This design was run with modified .lib files in place of the original ASAP7 PDK's. Gate delays, capacitances and power were changed (see the excerpt below), so these are not the results of the original ASAP7. The PDK's .lef, .gds and wire RC files are unchanged.

--- src/rtl/perf_event_dump.sv ---
// perf_event_dump: bank of NUM_EVT saturating event counters with a frame
// serializer feeding a uart_tx byte interface.
// Frame layout: HDR_BYTE, then counter 0..NUM_EVT-1, each MSB byte first.
// Optional feature macro: PERF_CHECKSUM_EN appends one byte after the last
// counter byte, the XOR of all counter bytes (header excluded).
module perf_event_dump #(
  parameter int          NUM_EVT  = 8,
  parameter int          CNT_W    = 32,
  parameter logic [7:0]  HDR_BYTE = 8'hA5
) (
  input  logic               clk,
  input  logic               rstn,
  input  logic [NUM_EVT-1:0] evt_i,
  input  logic               clr_i,
  input  logic               dump_i,
  input  logic               tx_busy_i,
  output logic [7:0]         data_o,
  output logic               tx_start_o,
  output logic               busy_o,
  output logic               done_o
);

  localparam int TOT_W = NUM_EVT * CNT_W;
  localparam int NB    = TOT_W / 8;
`ifdef PERF_CHECKSUM_EN
  localparam int CS_N  = 1;
`else
  localparam int CS_N  = 0;
`endif
  localparam int LEN   = 1 + NB + CS_N;
  localparam int IDX_W = $clog2(LEN + 1);
  localparam logic [IDX_W-1:0] LAST_IDX = IDX_W'(LEN - 1);

  typedef enum logic [2:0] {
    S_IDLE = 3'd0,
    S_SNAP = 3'd1,
    S_SEND = 3'd2,
    S_ACK  = 3'd3,
    S_WAIT = 3'd4,
    S_DONE = 3'd5
  } state_t;

  state_t             r_state;
  state_t             w_state_nxt;
  logic [CNT_W-1:0]   r_cnt     [NUM_EVT];
  logic [CNT_W-1:0]   w_cnt_nxt [NUM_EVT];
  logic [TOT_W-1:0]   w_flat;
  logic [TOT_W-1:0]   r_frame;
  logic [TOT_W-1:0]   w_frame_nxt;
  logic [IDX_W-1:0]   r_idx;
  logic [IDX_W-1:0]   w_idx_nxt;
  logic [7:0]         w_byte_nxt;
  logic [7:0]         r_data;
  logic               r_start;
  logic               r_busy;
  logic               r_done;
  logic               w_start;
  logic               w_busy;
  logic               w_done;
  logic               w_last;
`ifdef PERF_CHECKSUM_EN
  logic [7:0]         r_csum;
  logic [7:0]         w_csum_nxt;
`endif

  assign w_last     = (r_idx == LAST_IDX);
  assign data_o     = r_data;
  assign tx_start_o = r_start;
  assign busy_o     = r_busy;
  assign done_o     = r_done;

  // Live counter update: clear beats increment, increment saturates at all-ones.
  always_comb begin
    for (int k = 0; k < NUM_EVT; k++) begin
      if (clr_i) begin
        w_cnt_nxt[k] = {CNT_W{1'b0}};
      end else if (evt_i[k] && (r_cnt[k] != {CNT_W{1'b1}})) begin
        w_cnt_nxt[k] = r_cnt[k] + {{(CNT_W-1){1'b0}}, 1'b1};
      end else begin
        w_cnt_nxt[k] = r_cnt[k];
      end
    end
  end

  // Pack next-cycle counter values with counter 0 in the top bits, so the frame shifts out MSB first.
  always_comb begin
    w_flat = {TOT_W{1'b0}};
    for (int k = 0; k < NUM_EVT; k++) begin
      w_flat[(NUM_EVT-k)*CNT_W-1 -: CNT_W] = w_cnt_nxt[k];
    end
  end

  // Live counter registers; they keep counting in every FSM state.
  always_ff @(posedge clk or negedge rstn) begin
    if (!rstn) begin
      for (int k = 0; k < NUM_EVT; k++) r_cnt[k] <= {CNT_W{1'b0}};
    end else begin
      for (int k = 0; k < NUM_EVT; k++) r_cnt[k] <= w_cnt_nxt[k];
    end
  end

  // FSM state register.
  always_ff @(posedge clk or negedge rstn) begin
    if (!rstn) r_state <= S_IDLE;
    else       r_state <= w_state_nxt;
  end

  // FSM next-state logic; the ACK cycle hides the uart's start latency on tx_busy_i.
  always_comb begin
    w_state_nxt = r_state;
    case (r_state)
      S_IDLE:  w_state_nxt = dump_i ? S_SNAP : S_IDLE;
      S_SNAP:  w_state_nxt = S_SEND;
      S_SEND:  w_state_nxt = S_ACK;
      S_ACK:   w_state_nxt = S_WAIT;
      S_WAIT: begin
        if (tx_busy_i)   w_state_nxt = S_WAIT;
        else if (w_last) w_state_nxt = S_DONE;
        else             w_state_nxt = S_SEND;
      end
      S_DONE:  w_state_nxt = S_IDLE;
      default: w_state_nxt = S_IDLE;
    endcase
  end

  // FSM output decode, taken from the next state so the outputs can be registered in step with it.
  always_comb begin
    w_start = (w_state_nxt == S_SEND);
    w_busy  = (w_state_nxt != S_IDLE);
    w_done  = (w_state_nxt == S_DONE);
  end

  // Snapshot and byte-pointer next values; the shadow frame shifts after each counter byte.
  always_comb begin
    w_idx_nxt   = r_idx;
    w_frame_nxt = r_frame;
    if (r_state == S_SNAP) begin
      w_idx_nxt   = {IDX_W{1'b0}};
      w_frame_nxt = w_flat;
    end else if ((r_state == S_WAIT) && !tx_busy_i && !w_last) begin
      w_idx_nxt = r_idx + {{(IDX_W-1){1'b0}}, 1'b1};
      if (r_idx != {IDX_W{1'b0}}) w_frame_nxt = r_frame << 4'd8;
      else                        w_frame_nxt = r_frame;
    end else begin
      w_idx_nxt   = r_idx;
      w_frame_nxt = r_frame;
    end
  end

`ifdef PERF_CHECKSUM_EN
  // Running XOR of counter bytes, folded in as each counter byte is launched.
  always_comb begin
    w_csum_nxt = r_csum;
    if (r_state == S_SNAP) begin
      w_csum_nxt = 8'h00;
    end else if ((r_state == S_SEND) && (r_idx != {IDX_W{1'b0}}) && !w_last) begin
      w_csum_nxt = r_csum ^ r_frame[TOT_W-1 -: 8];
    end else begin
      w_csum_nxt = r_csum;
    end
  end
`endif

  // Byte that goes out on the next strobe: header, checksum, or top byte of the shadow frame.
  always_comb begin
    w_byte_nxt = 8'h00;
    if (w_idx_nxt == {IDX_W{1'b0}}) begin
      w_byte_nxt = HDR_BYTE;
`ifdef PERF_CHECKSUM_EN
    end else if (w_idx_nxt == LAST_IDX) begin
      w_byte_nxt = w_csum_nxt;
`endif
    end else begin
      w_byte_nxt = w_frame_nxt[TOT_W-1 -: 8];
    end
  end

  // Shadow frame, byte index and checksum registers.
  always_ff @(posedge clk or negedge rstn) begin
    if (!rstn) begin
      r_frame <= {TOT_W{1'b0}};
      r_idx   <= {IDX_W{1'b0}};
`ifdef PERF_CHECKSUM_EN
      r_csum  <= 8'h00;
`endif
    end else begin
      r_frame <= w_frame_nxt;
      r_idx   <= w_idx_nxt;
`ifdef PERF_CHECKSUM_EN
      r_csum  <= w_csum_nxt;
`endif
    end
  end

  // Registered outputs; data_o only changes when a new byte is launched.
  always_ff @(posedge clk or negedge rstn) begin
    if (!rstn) begin
      r_data  <= 8'h00;
      r_start <= 1'b0;
      r_busy  <= 1'b0;
      r_done  <= 1'b0;
    end else begin
      r_start <= w_start;
      r_busy  <= w_busy;
      r_done  <= w_done;
      if (w_start) r_data <= w_byte_nxt;
      else         r_data <= r_data;
    end
  end

endmodule

--- config.mk ---
export PLATFORM = asap7
export DESIGN_NAME = perf_event_dump
export DESIGN_NICKNAME = d
export VERILOG_FILES = /design/src/rtl/perf_event_dump.sv
export SDC_FILE = /design/constraint.sdc
export NUM_CORES = 1
export LEC_CHECK = 0
export ABC_CLOCK_PERIOD_IN_PS = 450
export BC_NLDM_LIB_FILES = /design/modified/asap7sc7p5t_AO_RVT_FF_nldm_211120.lib /design/modified/asap7sc7p5t_INVBUF_RVT_FF_nldm_220122.lib /design/modified/asap7sc7p5t_OA_RVT_FF_nldm_211120.lib /design/modified/asap7sc7p5t_SIMPLE_RVT_FF_nldm_211120.lib /design/modified/asap7sc7p5t_SEQ_RVT_FF_nldm_220123.lib
export BUFFER_PORTS_ARGS = -buffer_cell BUFx2_ASAP7_75t_R
export CAP_MARGIN = 10
export CORE_AREA = 1 1 30.4 24.7
export CORNER = BC
export DETAILED_ROUTE_END_ITERATION = 10
export DIE_AREA = 0 0 31.4 25.7
export PLACE_DENSITY = 0.78
export SLEW_MARGIN = 20
export SYNTH_ARGS = -nofsm -noshare
export SYNTH_HDL_FRONTEND = slang
export SYNTH_SLANG_ARGS = --single-unit
--- constraint.sdc ---
# times in ps, capacitances in fF
create_clock -name clk -period 450 [get_ports clk]
set_clock_uncertainty 15 [all_clocks]
set_input_delay 67.5 -clock clk [delete_from_list [all_inputs] [get_ports clk]]
set_output_delay 67.5 -clock clk [all_outputs]
set_load 2 [all_outputs]
--- asap7_excerpts/config.mk ---
# From asap7/config.mk (excerpt)
# The design's config.mk overrides what is set with ?=.
export DONT_USE_CELLS          = *x1p*_ASAP7* *xp*_ASAP7*
export DONT_USE_CELLS          += SDF* ICG*
export IO_PLACER_H             ?= M4
export IO_PLACER_V             ?= M5
export MIN_ROUTING_LAYER       ?= M2
export MIN_CLK_ROUTING_LAYER   ?= M4
export MAX_ROUTING_LAYER       ?= M7
--- asap7_excerpts/tech.lef ---
# From asap7/lef/asap7_tech_1x_201209.lef (excerpt)
LAYER M2
  TYPE ROUTING ;
  DIRECTION HORIZONTAL ;
  WIDTH 0.018 ;
  PITCH 0.045 0.036 ;
END M2
LAYER M3
  TYPE ROUTING ;
  DIRECTION VERTICAL ;
  PITCH 0.036 ;
  WIDTH 0.018 ;
END M3
LAYER M4
  TYPE ROUTING ;
  DIRECTION HORIZONTAL ;
  PITCH 0.048 ;
  WIDTH 0.024 ;
END M4
LAYER M5
  TYPE ROUTING ;
  DIRECTION VERTICAL ;
  PITCH 0.048 ;
  WIDTH 0.024 ;
END M5
LAYER M6
  TYPE ROUTING ;
  DIRECTION HORIZONTAL ;
  PITCH 0.064 ;
  WIDTH 0.032 ;
END M6
LAYER M7
  TYPE ROUTING ;
  DIRECTION VERTICAL ;
  PITCH 0.064 ;
  WIDTH 0.032 ;
  TYPE ROUTING ;
  DIRECTION VERTICAL ;
END M7
# From asap7/lef/asap7sc7p5t_28_R_1x_220121a.lef (excerpt)
SITE asap7sc7p5t
  CLASS CORE ;
  SIZE 0.054 BY 0.270 ;
END asap7sc7p5t
--- asap7_excerpts/setRC.tcl ---
# From asap7/setRC.tcl (excerpt)
# kohm/um and fF/um, for estimates until the routed wires are extracted.
set_layer_rc -layer M2 -resistance 4.62311E-02 -capacitance 1.84542E-01
set_layer_rc -layer M3 -resistance 3.63251E-02 -capacitance 1.53955E-01
set_layer_rc -layer M4 -resistance 2.03083E-02 -capacitance 1.89434E-01
set_layer_rc -layer M5 -resistance 1.93005E-02 -capacitance 1.71593E-01
set_layer_rc -layer M6 -resistance 1.18619E-02 -capacitance 1.76146E-01
set_layer_rc -layer M7 -resistance 1.25311E-02 -capacitance 1.47030E-01
set_wire_rc -signal -resistance 3.23151E-02 -capacitance 1.73323E-01
set_wire_rc -clock -resistance 5.13971E-02 -capacitance 1.44549E-01
--- asap7_excerpts/modified/cells.lib ---
/* modified .lib (not the original values) */
/* An excerpt, not the whole library; the values are the modified ones that the flow read. It holds,
   for a selection of cell families, the type with the most instances after synthesis of the first
   run. It also covers part of the worst setup path after synthesis of the first run. Delay tables
   are given for some arcs of that path, cut to the rows and columns near its slews and loads.
   Further tables are examples, with their first few index points only. All files have the units and
   conditions of the first. Other cells, attributes and tables are omitted. */
/* /design/modified/asap7sc7p5t_AO_RVT_FF_nldm_211120.lib (modified) */
library (asap7sc7p5t_AO_RVT_FF_nldm_211120) {
  delay_model : table_lookup;
  capacitive_load_unit (1,ff);
  leakage_power_unit : "1pW";
  time_unit : "1ps";
  voltage_unit : "1V";
  nom_voltage : 0.77;
  lu_table_template (delay_template_7x7_x1) {
    variable_1 : input_net_transition;
    variable_2 : total_output_net_capacitance;
  }
  cell (AO21x1_ASAP7_75t_R) {
    area : 0.08748;
    leakage_power () {
      value : 143.526;
    }
    pin (Y) {
      direction : output;
      function : "(A1 * A2) + (B)";
      timing () {
        related_pin : "A2";
        timing_sense : positive_unate;
        timing_type : combinational;
        cell_rise (delay_template_7x7_x1) {
          index_1 ("10, 20");
          index_2 ("0.72, 1.44");
          values ( \
            "26.8574, 31.2786", \
            "31.0894, 35.6189" \
          );
        }
      }
    }
    pin (A1) {
      direction : input;
      capacitance : 0.576607;
      rise_capacitance : 0.576607;
      fall_capacitance : 0.568785;
    }
    pin (A2) {
      direction : input;
      capacitance : 0.589781;
      rise_capacitance : 0.589781;
      fall_capacitance : 0.589621;
    }
    pin (B) {
      direction : input;
      capacitance : 0.590051;
      rise_capacitance : 0.582941;
      fall_capacitance : 0.590051;
    }
  }
}
/* /design/modified/asap7sc7p5t_INVBUF_RVT_FF_nldm_220122.lib (modified) */
library (asap7sc7p5t_INVBUF_RVT_FF_nldm_211120) {
  lu_table_template (delay_template_7x7_x1) {
    variable_1 : input_net_transition;
    variable_2 : total_output_net_capacitance;
  }
  cell (BUFx2_ASAP7_75t_R) {
    area : 0.0729;
    leakage_power () {
      value : 143.515;
    }
    pin (Y) {
      direction : output;
      function : "A";
      timing () {
        related_pin : "A";
        timing_sense : positive_unate;
        timing_type : combinational;
        cell_rise (delay_template_7x7_x1) {
          index_1 ("20, 40, 80");
          index_2 ("5.76, 11.52");
          values ( \
            "33.8305, 45.0013", \
            "39.2986, 50.576", \
            "46.518, 57.7119" \
          );
        }
      }
    }
    pin (A) {
      direction : input;
      capacitance : 0.594353;
      rise_capacitance : 0.594353;
      fall_capacitance : 0.594007;
    }
  }
  cell (INVx1_ASAP7_75t_R) {
    area : 0.04374;
    leakage_power () {
      value : 77.9527;
    }
    pin (Y) {
      direction : output;
      function : "!A";
      timing () {
        related_pin : "A";
        timing_sense : negative_unate;
        timing_type : combinational;
        cell_rise (delay_template_7x7_x1) {
          index_1 ("5, 10, 20");
          index_2 ("0.72, 1.44, 2.88");
          values ( \
            "8.95762, 12.3636, 19.0332", \
            "11.5067, 15.264, 21.9035", \
            "15.1142, 20.105, 27.9693" \
          );
        }
      }
    }
    pin (A) {
      direction : input;
      capacitance : 0.663205;
      rise_capacitance : 0.663168;
      fall_capacitance : 0.663205;
    }
  }
}
/* /design/modified/asap7sc7p5t_OA_RVT_FF_nldm_211120.lib (modified) */
library (asap7sc7p5t_OA_RVT_FF_nldm_211120) {
  lu_table_template (delay_template_7x7_x1) {
    variable_1 : input_net_transition;
    variable_2 : total_output_net_capacitance;
  }
  power_lut_template (power_template_7x7_x1) {
    variable_1 : input_transition_time;
    variable_2 : total_output_net_capacitance;
  }
  cell (OAI22x1_ASAP7_75t_R) {
    area : 0.1458;
    leakage_power () {
      value : 166.908;
    }
    pin (Y) {
      direction : output;
      function : "(!A1 * !A2) + (!B1 * !B2)";
      timing () {
        related_pin : "A1";
        timing_sense : negative_unate;
        timing_type : combinational;
        cell_rise (delay_template_7x7_x1) {
          index_1 ("5, 10, 20");
          index_2 ("0.72, 1.44, 2.88");
          values ( \
            "10.5289, 13.3422, 18.7673", \
            "12.0837, 14.8888, 20.3804", \
            "14.3596, 17.6754, 23.6066" \
          );
        }
      }
      internal_power () {
        related_pin : "B2";
        when : "(!A1 * A2 * !B1)";
        rise_power (power_template_7x7_x1) {
          index_1 ("5, 10");
          index_2 ("0.72, 1.44");
          values ( \
            "0.448642, 0.449833", \
            "0.440954, 0.441322" \
          );
        }
      }
    }
    pin (A1) {
      direction : input;
      capacitance : 1.02997;
      rise_capacitance : 1.01591;
      fall_capacitance : 1.02997;
    }
    pin (A2) {
      direction : input;
      capacitance : 1.14826;
      rise_capacitance : 1.14826;
      fall_capacitance : 1.14744;
    }
    pin (B1) {
      direction : input;
      capacitance : 0.949775;
      rise_capacitance : 0.948589;
      fall_capacitance : 0.949775;
    }
    pin (B2) {
      direction : input;
      capacitance : 1.07436;
      rise_capacitance : 1.07436;
      fall_capacitance : 1.06022;
    }
  }
}
/* /design/modified/asap7sc7p5t_SIMPLE_RVT_FF_nldm_211120.lib (modified) */
library (asap7sc7p5t_SIMPLE_RVT_FF_nldm_250407) {
  lu_table_template (delay_template_7x7) {
    variable_1 : input_net_transition;
    variable_2 : total_output_net_capacitance;
  }
  power_lut_template (power_template_7x7) {
    variable_1 : input_transition_time;
    variable_2 : total_output_net_capacitance;
  }
  cell (AND2x2_ASAP7_75t_R) {
    area : 0.08748;
    cell_leakage_power : 113.323;
    leakage_power () {
      value : 113.323;
    }
    pin (Y) {
      direction : output;
      function : "(A * B)";
      timing () {
        related_pin : "A";
        timing_sense : positive_unate;
        timing_type : combinational;
        cell_rise (delay_template_7x7) {
          index_1 ("5, 10, 20");
          index_2 ("1.44, 2.88");
          values ( \
            "24.6285, 28.8456", \
            "26.2723, 30.4854", \
            "29.2061, 33.4416" \
          );
        }
      }
    }
    pin (A) {
      direction : input;
      capacitance : 0.639046;
      rise_capacitance : 0.639046;
      fall_capacitance : 0.626287;
    }
    pin (B) {
      direction : input;
      capacitance : 0.652022;
      rise_capacitance : 0.651037;
      fall_capacitance : 0.652022;
    }
  }
  cell (NAND2x1_ASAP7_75t_R) {
    area : 0.08748;
    cell_leakage_power : 136.553;
    leakage_power () {
      value : 136.553;
    }
    pin (Y) {
      direction : output;
      function : "(!A) + (!B)";
    }
    pin (A) {
      direction : input;
      capacitance : 0.906343;
      rise_capacitance : 0.906343;
      fall_capacitance : 0.87806;
    }
    pin (B) {
      direction : input;
      capacitance : 0.907662;
      rise_capacitance : 0.90631;
      fall_capacitance : 0.907662;
    }
  }
  cell (NAND3x1_ASAP7_75t_R) {
    area : 0.16038;
    pin (Y) {
      direction : output;
      function : "(!A) + (!B) + (!C)";
      timing () {
        related_pin : "C";
        timing_sense : negative_unate;
        timing_type : combinational;
        cell_rise (delay_template_7x7) {
          index_1 ("40, 80, 160");
          index_2 ("1.44, 2.88");
          values ( \
            "25.8995, 31.0138", \
            "35.4421, 42.0342", \
            "49.8757, 58.1929" \
          );
        }
      }
    }
    pin (A) {
      direction : input;
      capacitance : 1.19337;
      rise_capacitance : 1.18967;
      fall_capacitance : 1.19337;
    }
    pin (B) {
      direction : input;
      capacitance : 1.16085;
      rise_capacitance : 1.16085;
      fall_capacitance : 1.12315;
    }
    pin (C) {
      direction : input;
      capacitance : 1.12006;
      rise_capacitance : 1.12006;
      fall_capacitance : 1.07832;
    }
  }
  cell (NOR2x1_ASAP7_75t_R) {
    area : 0.08748;
    cell_leakage_power : 75.2316;
    leakage_power () {
      value : 75.2316;
    }
    pin (Y) {
      direction : output;
      function : "(!A * !B)";
      timing () {
        related_pin : "A";
        timing_sense : negative_unate;
        timing_type : combinational;
        cell_rise (delay_template_7x7) {
          index_1 ("5, 10, 20");
          index_2 ("0.72, 1.44");
          values ( \
            "11.6009, 14.8308", \
            "13.6847, 17.0176", \
            "16.3692, 20.343" \
          );
        }
      }
    }
    pin (A) {
      direction : input;
      capacitance : 1.26375;
      rise_capacitance : 1.22119;
      fall_capacitance : 1.26375;
    }
    pin (B) {
      direction : input;
      capacitance : 1.28086;
      rise_capacitance : 1.28086;
      fall_capacitance : 1.27859;
    }
  }
  cell (OR3x1_ASAP7_75t_R) {
    area : 0.08748;
    cell_leakage_power : 120.131;
    leakage_power () {
      value : 120.131;
    }
    pin (Y) {
      direction : output;
      function : "(A) + (B) + (C)";
    }
    pin (A) {
      direction : input;
      capacitance : 0.634084;
      rise_capacitance : 0.634084;
      fall_capacitance : 0.632893;
    }
    pin (B) {
      direction : input;
      capacitance : 0.594791;
      rise_capacitance : 0.583416;
      fall_capacitance : 0.594791;
    }
    pin (C) {
      direction : input;
      capacitance : 0.62688;
      rise_capacitance : 0.614168;
      fall_capacitance : 0.62688;
    }
  }
  cell (OR5x1_ASAP7_75t_R) {
    area : 0.11664;
    pin (Y) {
      direction : output;
      function : "(A) + (B) + (C) + (D) + (E)";
      timing () {
        related_pin : "E";
        timing_sense : positive_unate;
        timing_type : combinational;
        cell_fall (delay_template_7x7) {
          index_1 ("40, 80, 160");
          index_2 ("2.88, 5.76, 11.52");
          values ( \
            "80.5832, 95.9924, 122.674", \
            "86.4921, 102.121, 129.128", \
            "94.7921, 110.922, 138.351" \
          );
        }
      }
    }
    pin (A) {
      direction : input;
      capacitance : 0.55032;
      rise_capacitance : 0.55032;
      fall_capacitance : 0.548473;
    }
    pin (B) {
      direction : input;
      capacitance : 0.506804;
      rise_capacitance : 0.495751;
      fall_capacitance : 0.506804;
    }
    pin (C) {
      direction : input;
      capacitance : 0.50486;
      rise_capacitance : 0.493271;
      fall_capacitance : 0.50486;
    }
    pin (D) {
      direction : input;
      capacitance : 0.505254;
      rise_capacitance : 0.492765;
      fall_capacitance : 0.505254;
    }
    pin (E) {
      direction : input;
      capacitance : 0.5448;
      rise_capacitance : 0.531515;
      fall_capacitance : 0.5448;
    }
  }
  cell (TIEHIx1_ASAP7_75t_R) {
    area : 0.04374;
    cell_leakage_power : 1.25403;
    leakage_power () {
      value : 1.25403;
    }
    pin (H) {
      direction : output;
      function : "1";
    }
  }
  cell (XNOR2x2_ASAP7_75t_R) {
    area : 0.16038;
    cell_leakage_power : 219.198;
    leakage_power () {
      value : 219.198;
    }
    pin (Y) {
      direction : output;
      function : "(A * B) + (!A * !B)";
      internal_power () {
        related_pin : "B";
        rise_power (power_template_7x7) {
          index_1 ("5, 10");
          index_2 ("1.44, 2.88, 5.76");
          values ( \
            "1.3197, 1.34052, 1.3582", \
            "1.30709, 1.32667, 1.34543" \
          );
        }
      }
    }
    pin (A) {
      direction : input;
      capacitance : 1.04977;
      rise_capacitance : 1.04356;
      fall_capacitance : 1.04977;
    }
    pin (B) {
      direction : input;
      capacitance : 0.98391;
      rise_capacitance : 0.98391;
      fall_capacitance : 0.89067;
    }
  }
  cell (XOR2x2_ASAP7_75t_R) {
    area : 0.16038;
    pin (Y) {
      direction : output;
      function : "(A * !B) + (!A * B)";
      timing () {
        related_pin : "B";
        timing_sense : non_unate;
        timing_type : combinational;
        cell_rise (delay_template_7x7) {
          index_1 ("5, 10, 20");
          index_2 ("1.44, 2.88");
          values ( \
            "32.071, 35.6056", \
            "34.2793, 37.824", \
            "38.2756, 41.8172" \
          );
        }
      }
    }
    pin (A) {
      direction : input;
      capacitance : 0.965951;
      rise_capacitance : 0.891157;
      fall_capacitance : 0.965951;
    }
    pin (B) {
      direction : input;
      capacitance : 1.04929;
      rise_capacitance : 1.04929;
      fall_capacitance : 1.04294;
    }
  }
}
/* /design/modified/asap7sc7p5t_SEQ_RVT_FF_nldm_220123.lib (modified) */
library (asap7sc7p5t_SEQ_RVT_FF_nldm_220123) {
  lu_table_template (delay_template_7x7) {
    variable_1 : input_net_transition;
    variable_2 : total_output_net_capacitance;
  }
  power_lut_template (passive_power_template_7x1) {
    variable_1 : input_transition_time;
  }
  cell (DFFASRHQNx1_ASAP7_75t_R) {
    area : 0.37908;
    leakage_power () {
      value : 326.047;
    }
    pin (QN) {
      direction : output;
      function : "IQN";
      timing () {
        related_pin : "CLK";
        timing_sense : non_unate;
        timing_type : rising_edge;
        cell_fall (delay_template_7x7) {
          index_1 ("5, 10");
          index_2 ("2.88, 5.76");
          values ( \
            "66.8619, 80.6376", \
            "69.0611, 82.8326" \
          );
        }
      }
    }
    pin (CLK) {
      direction : input;
      capacitance : 0.548436;
      rise_capacitance : 0.548436;
      fall_capacitance : 0.548224;
      internal_power () {
        when : "(!D * !RESETN * !SETN * !QN)";
        rise_power (passive_power_template_7x1) {
          index_1 ("5, 10, 20");
          values ( \
            "0.30105, 0.296694, 0.292475" \
          );
        }
      }
    }
    pin (D) {
      direction : input;
      capacitance : 0.679538;
      rise_capacitance : 0.679538;
      fall_capacitance : 0.676357;
    }
    pin (RESETN) {
      direction : input;
      capacitance : 0.875171;
      rise_capacitance : 0.875171;
      fall_capacitance : 0.87233;
    }
    pin (SETN) {
      direction : input;
      capacitance : 1.26926;
      rise_capacitance : 1.2667;
      fall_capacitance : 1.26926;
    }
    ff (IQN,IQNN) {
      clear : "!SETN";
      clocked_on : "CLK";
      next_state : "!D";
      preset : "!RESETN";
    }
  }
}
Results with the modified .lib:
* Word-level counts from Yosys, hierarchy flattened
Index checks and enable logic that the tools add are counted.
** Word-level totals
- Register bits :: 532
- Input bits :: 13
- Output and inout bits :: 11
- Logic and storage cells :: 85
** Operators by class
- $add $sub $neg :: 9
- Eq/ne operators :: 15
- Mux-type cells :: 26
- Reduce and logical (&&, ||, !) cells :: 19
** Operator list (count)
- $mux 256 :: 3
- $mux 32 :: 16
- $add 32x1->32 const B :: 8
- $ne 32x32->1 const B :: 8
- $pmux 3 s5 :: 1
- $mux 6 :: 2
- $logic_and 1x1->1 :: 10
- $eq 3x2->1 const B :: 3
- $mux 8 :: 1
- $add 6x1->6 const B :: 1
- $eq 3x3->1 const B :: 2
- $eq 6x6->1 const B :: 1
- $logic_not 6->1 :: 1
- $mux 3 :: 2
- $reduce_bool 6->1 :: 1
- $reduce_bool 2->1 :: 2
- $eq 3x1->1 const B :: 1
- $logic_not 3->1 :: 1
- $reduce_bool 3->1 :: 1
- $logic_not 1->1 :: 2
- $reduce_and 2->1 :: 1
- $mux 1 :: 1

* Logic depth before layout (Yosys ltp)
Gate-level depths: netlist of the first run.
- Depth in word-level cells :: 7
- Mapped depth :: 10
- Mapped depth without buffers :: 7

* Worst setup path before layout of the first run
OpenSTA, ideal clock, no wires.
- Path type :: reg2reg
- From :: reg r_cnt[128] (netlist name)
- To :: reg r_frame[146]
- Library setup time :: 22.1 ps
- Arrival time :: 479.1 ps
- Data required time :: 412.9 ps
- Setup slack :: -66.2 ps
- Cell stages (with the launch flop) :: 9
- Buffers on the path :: 1
- Period minus slack after synthesis :: 516.2 ps
- Path through :: DFFASRHQNx1 -> OR5x1 -> OR4x1 -> OR4x1 -> NAND3x1 -> BUFx2 -> OR4x1 -> XOR2x2 -> AO21x1
** Between the ends
- Longest elaborated chain between the ends :: 5
- Elaborated cells on any way between the ends :: 6
- Those cells by class :: add/sub: 1; eq/ne: 1; mux: 3; reduce/logical: 1
** RTL lines
- start, declared :: RTL line 45 : logic [CNT_W-1:0] r_cnt [NUM_EVT];
- branches (longest 2 deep; another with $add 32x1->32)
- $mux 32 (*) :: RTL line 77 : end else if (evt_i[k] && (r_cnt[k] != {CNT_W{1'b1}})) begin
- $mux 32 (*) :: RTL line 75 : if (clr_i) begin
- $mux 256 (*) :: RTL line 137 : if (r_state == S_SNAP) begin
- end signal, assigned :: RTL line 181 : r_frame <= {TOT_W{1'b0}};
- end signal, assigned :: RTL line 187 : r_frame <= w_frame_nxt;
- end, declared :: RTL line 48 : logic [TOT_W-1:0] r_frame;
Mark *: on every way between the ends.
A chain may end at the register's enable or synchronous reset.

* The excerpt's cells in the synthesized netlist of the first run
** Instances and area
- DFFASRHQNx1 :: count 532, area of all instances 201.671 um^2
- NOR2x1 :: count 169, area of all instances 14.784 um^2
- AO21x1 :: count 144, area of all instances 12.597 um^2
- INVx1 :: count 144, area of all instances 6.299 um^2
- OR3x1 :: count 140, area of all instances 12.247 um^2
- BUFx2 :: count 138, area of all instances 10.060 um^2
- OAI22x1 :: count 133, area of all instances 19.391 um^2
- XNOR2x2 :: count 95, area of all instances 15.236 um^2
- AND2x2 :: count 86, area of all instances 7.523 um^2
- NAND2x1 :: count 49, area of all instances 4.287 um^2
- OR5x1 :: count 43, area of all instances 5.016 um^2
- XOR2x2 :: count 39, area of all instances 6.255 um^2
- NAND3x1 :: count 3, area of all instances 0.481 um^2
- TIEHIx1 :: count 1, area of all instances 0.044 um^2
- types not in the excerpt (33) :: count 601, area of all instances 72.987 um^2
- total :: count 2317, area of all instances 388.878 um^2

* Slew, load and delay along the worst setup path after synthesis of the first run
OpenSTA, ideal clock, no wires.
** Start of the path
- Path type :: reg2reg
- Launch clock arrival :: 0.0 ps
** Arcs
- DFFASRHQNx1 :: timing arc CLK->QN, edges rise->fall, input transition 0.0 ps, load capacitance 3.41 fF, arc delay 67.2 ps, arrival at the output 67.2 ps
- OR5x1 :: timing arc E->Y, edges fall->fall, input transition 42.0 ps, load capacitance 3.08 fF, arc delay 81.9 ps, arrival at the output 149.2 ps
- OR4x1 :: timing arc C->Y, edges fall->fall, input transition 43.3 ps, load capacitance 4.92 fF, arc delay 80.5 ps, arrival at the output 229.6 ps
- OR4x1 :: timing arc C->Y, edges fall->fall, input transition 55.7 ps, load capacitance 4.41 fF, arc delay 80.7 ps, arrival at the output 310.4 ps
- NAND3x1 :: timing arc C->Y, edges fall->rise, input transition 51.8 ps, load capacitance 2.35 fF, arc delay 32.3 ps, arrival at the output 342.6 ps
- BUFx2 :: timing arc A->Y, edges rise->rise, input transition 35.4 ps, load capacitance 6.44 fF, arc delay 39.4 ps, arrival at the output 382.0 ps
- OR4x1 :: timing arc D->Y, edges rise->rise, input transition 32.5 ps, load capacitance 1.05 fF, arc delay 33.2 ps, arrival at the output 415.2 ps
- XOR2x2 :: timing arc B->Y, edges rise->rise, input transition 17.2 ps, load capacitance 1.24 fF, arc delay 36.7 ps, arrival at the output 451.8 ps
- AO21x1 :: timing arc A2->Y, edges rise->rise, input transition 11.6 ps, load capacitance 0.68 fF, arc delay 27.3 ps, arrival at the output 479.1 ps
** End of the path
- Arrival time :: 479.1 ps
- Data required time :: 412.9 ps
- Setup slack :: -66.2 ps

Results with the modified .lib:
==> results of run 1 <==
per-layer routing:
layer / vias up / global-route usage / wire length (µm)
M7: - / 0 / 0
M4: 85 / 0.0208 / 1090
M1: 9458 / - / -
M5: 2 / 0.0112 / 102
M6: 0 / 0 / 0
M2: 15500 / 0.310 / 2880
M3: 2263 / 0.241 / 4210
metrics by stage:
step	std cells	hold WS, ps	setup slack [ps]	util
2_1_floorplan	2848	28.3	-48.9	-
3_3_place_gp	3268	40.5	-35.3	0.641
3_5_place_dp	3268	40.4	-38.0	0.641
4_1_cts	3360	0.0126	-30.5	0.666
5_1_grt	3406	5.82	-32.9	0.674
6_report	3406	9.28	-27.5	0.674
worst max-delay path, delay by kind of cell, from the launching register on:
family,cells,cell delay [ps]
buf+inv,1,31
xor+xnor,1,38
compound gates,1,28
simple gates,5,275
flops,1,64
kinds of logic (layout without fill, tap and decap cells):
kind of cell | after synthesis | count (layout) | synth area share
and+or+nand+nor | 746 | 749 | 0.182
AOI/OAI and AO/OA | 609 | 609 | 0.198
DFF | 532 | 532 | 0.519
buffers and inverters | 295 | 632 | 0.0456
xor gates and xnor gates | 134 | 134 | 0.0553
other | 1 | 532 | 0.000112
what timing repair did:
action,4_1_cts,5_1_grt
cloned,1,2
endpoints found under the hold margin,105,0
setup buffers,38,49
pin swaps,107,131
hold buffers,10,0
endpoints found under the setup margin,198,316
final timing paths:
check,from,to,slack [ps],depth (start not counted)
max,r_cnt[129],r_frame[156],-27,8
min in group asynchronous,rstn,r_frame[172],10,4
max in group asynchronous,rstn,r_cnt[65],307,4
min reg2reg,r_frame[2],r_frame[2],41,1
min,evt_i[2],r_cnt[183],9,3
max reg2reg,r_cnt[129],r_frame[156],-27,8
cell type report:
| type | count | area (µm²) |
|---|---|---|
| Tie cell | 532 | 23.3 |
| Inverter | 144 | 6.53 |
| Timing Repair Buffer | 444 | 42.6 |
| Tap cell | 218 | 6.36 |
| Fill cell | 3200 | 225 |
| Multi-Input combinational cell | 1492 | 173 |
| Clock buffer | 38 | 10.3 |
| Clock inverter | 6 | 0.685 |
| Sequential cell | 532 | 202 |
sequential cells by signal (all words and copies together), names as in the netlist:
name and flops:
tx_start_o 1, r_cnt 256, done_o 1, r_idx 6, data_o 8, r_state 3, r_frame 256, busy_o 1
power groups by stage:
stage | Sequential [mW] | Clock (mW) | Combinational (mW)
global placement | 1.04 | 0 | 0.661
detailed placement | 1.04 | 0 | 0.667
global route | 1.01 | 1.32 | 0.720
finish | 1.01 | 1.27 | 0.692
floorplan | 1.03 | 0 | 0.519
CTS | 1.01 | 1.28 | 0.673
synthesized netlist by cell type, types with 64 or more instances:
cell type,n
AND2x2,86
AO21x1,144
BUFx2,138
DFFASRHQNx1,532
INVx1,144
NOR2x1,169
OA22x2,64
OAI21x1,114
OAI22x1,133
OR3x1,140
OR4x1,85
XNOR2x2,95
==> reports/metrics.cfg, run 1 <==
[outcome]
outcome=complete, but fails checks
violations=setup timing

[worst_setup_path]
crit_required_ps=523
worst_setup_path_end_kind=flop
crit_type=flop to flop
cp_common_cell=OR5x1
crit_arrival_ps=551
crit_path_max_incr_delay_ps=73
worst_setup_path_start_kind=flop
critPathSlowestCell=OR5x1
crit_fanout=3
path_cells=OR5x1 -> OR4x2 -> BUFx3 -> OR3x1 -> OR5x1 -> XOR2x2 -> AND2x4 -> AO21x1

[clock_tree]
cts_root_buf=BUFx8
numCtsBuffers=26
clk_pin_slew_ps=25
numClockSinks=532
clk_latency_ps=114
cts_tree=built
max-clock-path-buffers=3
h-tree-depth=1

[power_and_ir_drop]
leakagePower_nw=396
p_seq_frac=0.339
power_density_nw_per_um2=6400
switching_share=0.397
power.total_mw=2.97
p_sw_mw=1.18
peakVddDrop_mv=4.30
p_int_mw=1.79
clock_power_share=0.428
comb_power_share=0.233

[synth]
synth-seq-area-share=0.519
ys_warn_count=1
synth_flop_cell=DFFASRHQNx1
synth_top_cell_area_share=0.519
ys_ff_latch=532
yosys.cell_types.count=47
yosysTopAreaCell=DFFASRHQNx1
postSynthCellCount=2317
synth.area.top_cells=DFFASRHQNx1 (52%), OAI22x1 (5.0%), XNOR2x2 (3.9%)
synth.avg_cell_area_um2=0.168
netlist_area_um2=389
async_reset_ff_frac=1.00

[sta]
finalWorstSetupSlack_ps=-27.5
rsz0062_at_grt=yes
fmax_ghz=2.09
fin_setup_tns_ps=-1595
slew_viol_final=0
finalCriticalPeriod_ps=477
period_share=1.06
final-hold-violation-count=0
tightest_slew_ps=233
finalSetupViolCount=163
max_slew_margin=0.272

[floorplanning]
fp-row-count=87
io_pins=24
fp.dieW_um=31.4
core_um2=689
start_util=0.565
die_y_um=25.7
die_area_um2=807

[routing]
vias=27300
drt_first_pass_iters=4
wl_per_cell_um=2.43
drc=0
wl_mm=8.28
ant_nets=0
drt_iter0_markers=875
vias_per_cell=8.00

[finish]
layout.nets=3185
drive_gt1_frac=0.316
diodes=0
layout_common_cells=DFFASRHQNx1 (532), TIEHIx1 (532), BUFx3 (368)
area_delta_synth_final_pct=19.4
finalInstanceArea_um2=464

[worst_hold_path]
hold_class=input pin to flop

[grt]
grt_overflow=0
track_usage=0.119
grt_pass1_vias=24000
grt_max_degree=90
grt_pass1_wl_mm=12.8

[placement]
placed_cell_area_um2=441
gp_congestion=0.586
dp_hpwl_mm=5.69
port_buffers=23

[job]
max_cap_violations=0

(Power assumes the default switching activity.)
==> inputs of run 2 (changes only) <==
--- a/config.mk
+++ b/config.mk
@@ -14,6 +14,7 @@
 export DETAILED_ROUTE_END_ITERATION = 10
 export DIE_AREA = 0 0 31.4 25.7
 export PLACE_DENSITY = 0.78
+export SKIP_CTS_REPAIR_TIMING = 1
 export SLEW_MARGIN = 20
 export SYNTH_ARGS = -nofsm -noshare
 export SYNTH_HDL_FRONTEND = slang
Results with the modified .lib:
==> reports/metrics.cfg, run 2 (synthesized netlist as in run 1, its figures left out) <==
[grt]
grt_max_degree=95
grt_pass1_wl_mm=12.6
track_usage=0.116
grt_overflow=0
grt_pass1_vias=23600

[finish]
layout.nets=3168
drive_gt1_frac=0.313
diodes=0
area_delta_synth_final_pct=18.8
layout_common_cells=DFFASRHQNx1 (532), TIEHIx1 (532), BUFx3 (363)

[routing]
drc=0
vias=27100
vias_per_cell=7.98
wl_mm=8.22
wl_per_cell_um=2.42
ant_nets=0
wirelength_m2_mm=2.92
wl_m4_mm=1.02
drt_iter0_markers=878
drt_first_pass_iters=4
m3WireLength_mm=4.19

[clock_tree]
clk_pin_slew_ps=22
clk_latency_ps=117
cts_tree=built
numClockSinks=532
numCtsBuffers=26
cts_root_buf=BUFx8
max-clock-path-buffers=3
h-tree-depth=1

[sta]
fin_setup_tns_ps=-2211
max_slew_margin=0.284
finalCriticalPeriod_ps=492
tightest_slew_ps=229
finalSetupViolCount=181
fmax_ghz=2.03
slew_viol_final=0
period_share=1.09
fin_hold_ws_ps=3.51
finalWorstSetupSlack_ps=-42.2
rsz0062_at_grt=yes
final-hold-violation-count=0

[floorplanning]
fp-row-count=87
io_pins=24
start_util=0.565
core_um2=689
fp.dieW_um=31.4
die_area_um2=807
die_y_um=25.7

[worst_setup_path]
worst_setup_path_end_kind=flop
crit_fanout=4
crit_type=flop to flop
worst_setup_path_start_kind=flop
crit_required_ps=523
crit_arrival_ps=565

[outcome]
violations=setup timing
outcome=complete, but fails checks

[job]
max_cap_violations=0

[placement]
pre_cts_ws_ps=-38.0
dp_hpwl_mm=5.69
port_buffers=23
gp_congestion=0.586

[power_and_ir_drop]
leakagePower_nw=391
power.total_mw=2.97
power_density_nw_per_um2=6430
peakVddDrop_mv=4.30

[worst_hold_path]
hold_class=input pin to flop

-- run 2: final timing paths --
check                      slack (ps)            to       start  cells after the start
min in group asynchronous          16  r_frame[135]        rstn                      5
max                               -42  r_frame[156]  r_cnt[128]                      8
max in group asynchronous         243     r_cnt[43]        rstn                      6
min reg2reg                        41    r_frame[5]  r_frame[5]                      1
min                                 4     r_cnt[87]    evt_i[5]                      3
max reg2reg                       -42  r_frame[156]  r_cnt[128]                      8
-- run 2: cell type report --
class                      count  area [µm²]
tap                          218        6.36
fill                        3212         227
tie                          532        23.3
inverter                     144        6.56
sequential                   532         202
multi-input combinational   1491         172
clock buffer                  38        10.3
timing repair buffer         428        40.7
clock inverter                 6       0.685
-- run 2: where the power goes --
group / total, mW / switching [mW] / internal, mW
Clock: 1.27 / 0.644 / 0.627
Combinational: 0.689 / 0.497 / 0.192
Sequential: 1.01 / 0.0380 / 0.970
-- run 2: worst max-delay path, cell delays in order, from the launching register on --
cell and delay [ps]:
DFFASRHQNx1 65, OR5x1 81, OR4x2 71, BUFx3 29
OR3x1 50, OR5x1 63, XOR2x2 39, AND2x4 25
AO21x1 28
-- run 2: per-stage QoR --
step,util,instance area [µm²],std cells
2_1_floorplan,-,413,2848
3_3_place_gp,0.641,441,3268
3_5_place_dp,0.641,441,3268
4_1_cts,0.657,452,3312
5_1_grt,0.671,462,3389
6_report,0.671,462,3389
-- run 2: routing by layer --
metal,global-route usage,vias to the layer above
M6,0,0
M5,0.0109,2
M1,-,9424
M7,0,-
M2,0.306,15400
M4,0.0193,85
M3,0.235,2168
==> inputs of run 3 (changes only) <==
--- a/config.mk
+++ b/config.mk
@@ -5,14 +5,13 @@
 export SDC_FILE = /design/constraint.sdc
 export NUM_CORES = 1
 export LEC_CHECK = 0
-export ABC_CLOCK_PERIOD_IN_PS = 450
 export BC_NLDM_LIB_FILES = /design/modified/asap7sc7p5t_AO_RVT_FF_nldm_211120.lib /design/modified/asap7sc7p5t_INVBUF_RVT_FF_nldm_220122.lib /design/modified/asap7sc7p5t_OA_RVT_FF_nldm_211120.lib /design/modified/asap7sc7p5t_SIMPLE_RVT_FF_nldm_211120.lib /design/modified/asap7sc7p5t_SEQ_RVT_FF_nldm_220123.lib
 export BUFFER_PORTS_ARGS = -buffer_cell BUFx2_ASAP7_75t_R
 export CAP_MARGIN = 10
-export CORE_AREA = 1 1 30.4 24.7
+export CORE_AREA = 0.5 0.5 29.9 24.2
 export CORNER = BC
 export DETAILED_ROUTE_END_ITERATION = 10
-export DIE_AREA = 0 0 31.4 25.7
+export DIE_AREA = 0 0 30.4 24.7
 export PLACE_DENSITY = 0.78
 export SKIP_CTS_REPAIR_TIMING = 1
 export SLEW_MARGIN = 20
==> constraint.sdc (replaced) <==
# times in ps, capacitances in fF
create_clock -name clk -period 410 [get_ports clk]
set_clock_uncertainty 15 [all_clocks]
set_input_delay 61.5 -clock clk [delete_from_list [all_inputs] [get_ports clk]]
set_output_delay 61.5 -clock clk [all_outputs]
set_load 2 [all_outputs]
Results with the modified .lib:
==> reports/metrics.cfg, run 3 (synthesized netlist as in run 1, its figures left out) <==
[clock_tree]
clk_pin_slew_ps=22
h-tree-depth=1
cts_tree=built
numCtsBuffers=27
numClockSinks=532
cts_root_buf=BUFx8
clk_latency_ps=122
max-clock-path-buffers=3

[worst_hold_path]
hold_path_depth=5
worstHoldEndpoint=r_cnt[57]
min_from=evt_i[6]
hold_class=input pin to flop

[floorplanning]
fp-row-count=87
fp.dieW_um=30.4
die_area_um2=751
start_util=0.565
io_pins=24
die_y_um=24.7
core_um2=689

[routing]
drt_iter0_markers=802
vias_per_cell=7.81
ant_nets=0
wl_per_cell_um=2.37
vias=28100
drt_first_pass_iters=4
wl_mm=8.54
drc=0

[worst_setup_path]
cp_common_cell=OR4x1
worst_setup_path_end_kind=flop
crit_start=r_cnt[3]
worst_setup_path_start_kind=flop
crit_type=flop to flop
crit_fanout=6
critPathSlowestCell=OR5x1
worstReg2RegEnd=r_frame[19]
crit_path_max_incr_delay_ps=79
r2r_start=r_cnt[3]
r2r_cells=8
crit_required_ps=484
path_cells=OR4x1 -> OR5x1 -> OR2x2 -> OR4x1 -> BUFx3 -> OAI21x1 -> AND3x2 -> AO21x1
rrSetupSlack_ps=-85
crit_arrival_ps=569

[sta]
period_share=1.21
fin_setup_tns_ps=-17832
max_slew_margin=0.523
finalCriticalPeriod_ps=495
rsz0062_at_grt=yes
final-hold-violation-count=0
tightest_slew_ps=153
finalWorstSetupSlack_ps=-85.0
finalSetupViolCount=462
slew_viol_final=0
fmax_ghz=2.02

[grt]
grt_overflow=0
grt_pass1_wl_mm=13.0
grt_pass1_vias=24600
grt_max_degree=82
track_usage=0.131

[placement]
dp_hpwl_mm=5.93
port_buffers=23
placed_cell_area_um2=456
dpl.cell_count=3429
gp_congestion=0.587

[power_and_ir_drop]
leakagePower_nw=449
power_density_nw_per_um2=6860
peakVddDrop_mv=4.83
power.total_mw=3.33

[finish]
instances_no_fill=3603
finalInstanceArea_um2=485
layout.nets=3379
drive_gt1_frac=0.369
final_util=0.704
area_delta_synth_final_pct=24.7
diodes=0
layout_common_cells=DFFASRHQNx1 (532), TIEHIx1 (532), BUFx3 (529)

[outcome]
violations=setup timing
outcome=complete, but fails checks

[job]
max_cap_violations=0

==> run 3: worst max path at each step <==
stage	to	slack, ps	cells after the start
2_1_floorplan	r_frame[60]	-89	7
3_3_place_gp	r_frame[19]	-77	8
3_5_place_dp	r_frame[31]	-84	8
4_1_cts	r_frame[31]	-101	8
5_1_grt	r_frame[31]	-94	8
6_report	r_frame[19]	-85	8
==> run 3: report_power, final <==
part / leakage (nW) / internal (mW) / switching [mW]
Sequential: 91.0 / 1.06 / 0.0408
Clock: 18.4 / 0.693 / 0.730
Combinational: 339 / 0.240 / 0.560
==> run 3: cell type report <==
class | instances | area [µm²]
clock buffer | 37 | 10.2
clock inverter | 11 | 1.17
fill | 3011 | 204
inverter | 144 | 6.93
multi-input combinational | 1491 | 175
sequential | 532 | 202
tap | 218 | 6.36
tie | 532 | 23.3
timing repair buffer | 638 | 60.8
==> run 3: through the flow <==
| step | hold WS [ps] | setup WS, ps |
|---|---|---|
| CTS | -60.5 | -101 |
| global placement | 40.2 | -77.0 |
| finish | 4.95 | -85.0 |
| detailed placement | 41.4 | -83.9 |
| global route | 2.75 | -93.5 |
| floorplan | 22.3 | -88.9 |
==> run 3: critical path: cells and delay by family (launching register included) <==
kind	cells	cell delay (ps)
and+or+nand+nor	5	309
DFF	1	65
AOI/OAI and AO/OA	2	43
buffers and inverters	1	40
==> run 3: metal layers <==
layer	routed length (µm)	share of wire	GRT usage
M2	2910	0.34	0.339
M3	4410	0.52	0.272
M4	1110	0.13	0.0178
M5	106	0.012	0.0121
M6	4	0.00047	0
M7	0	0	0
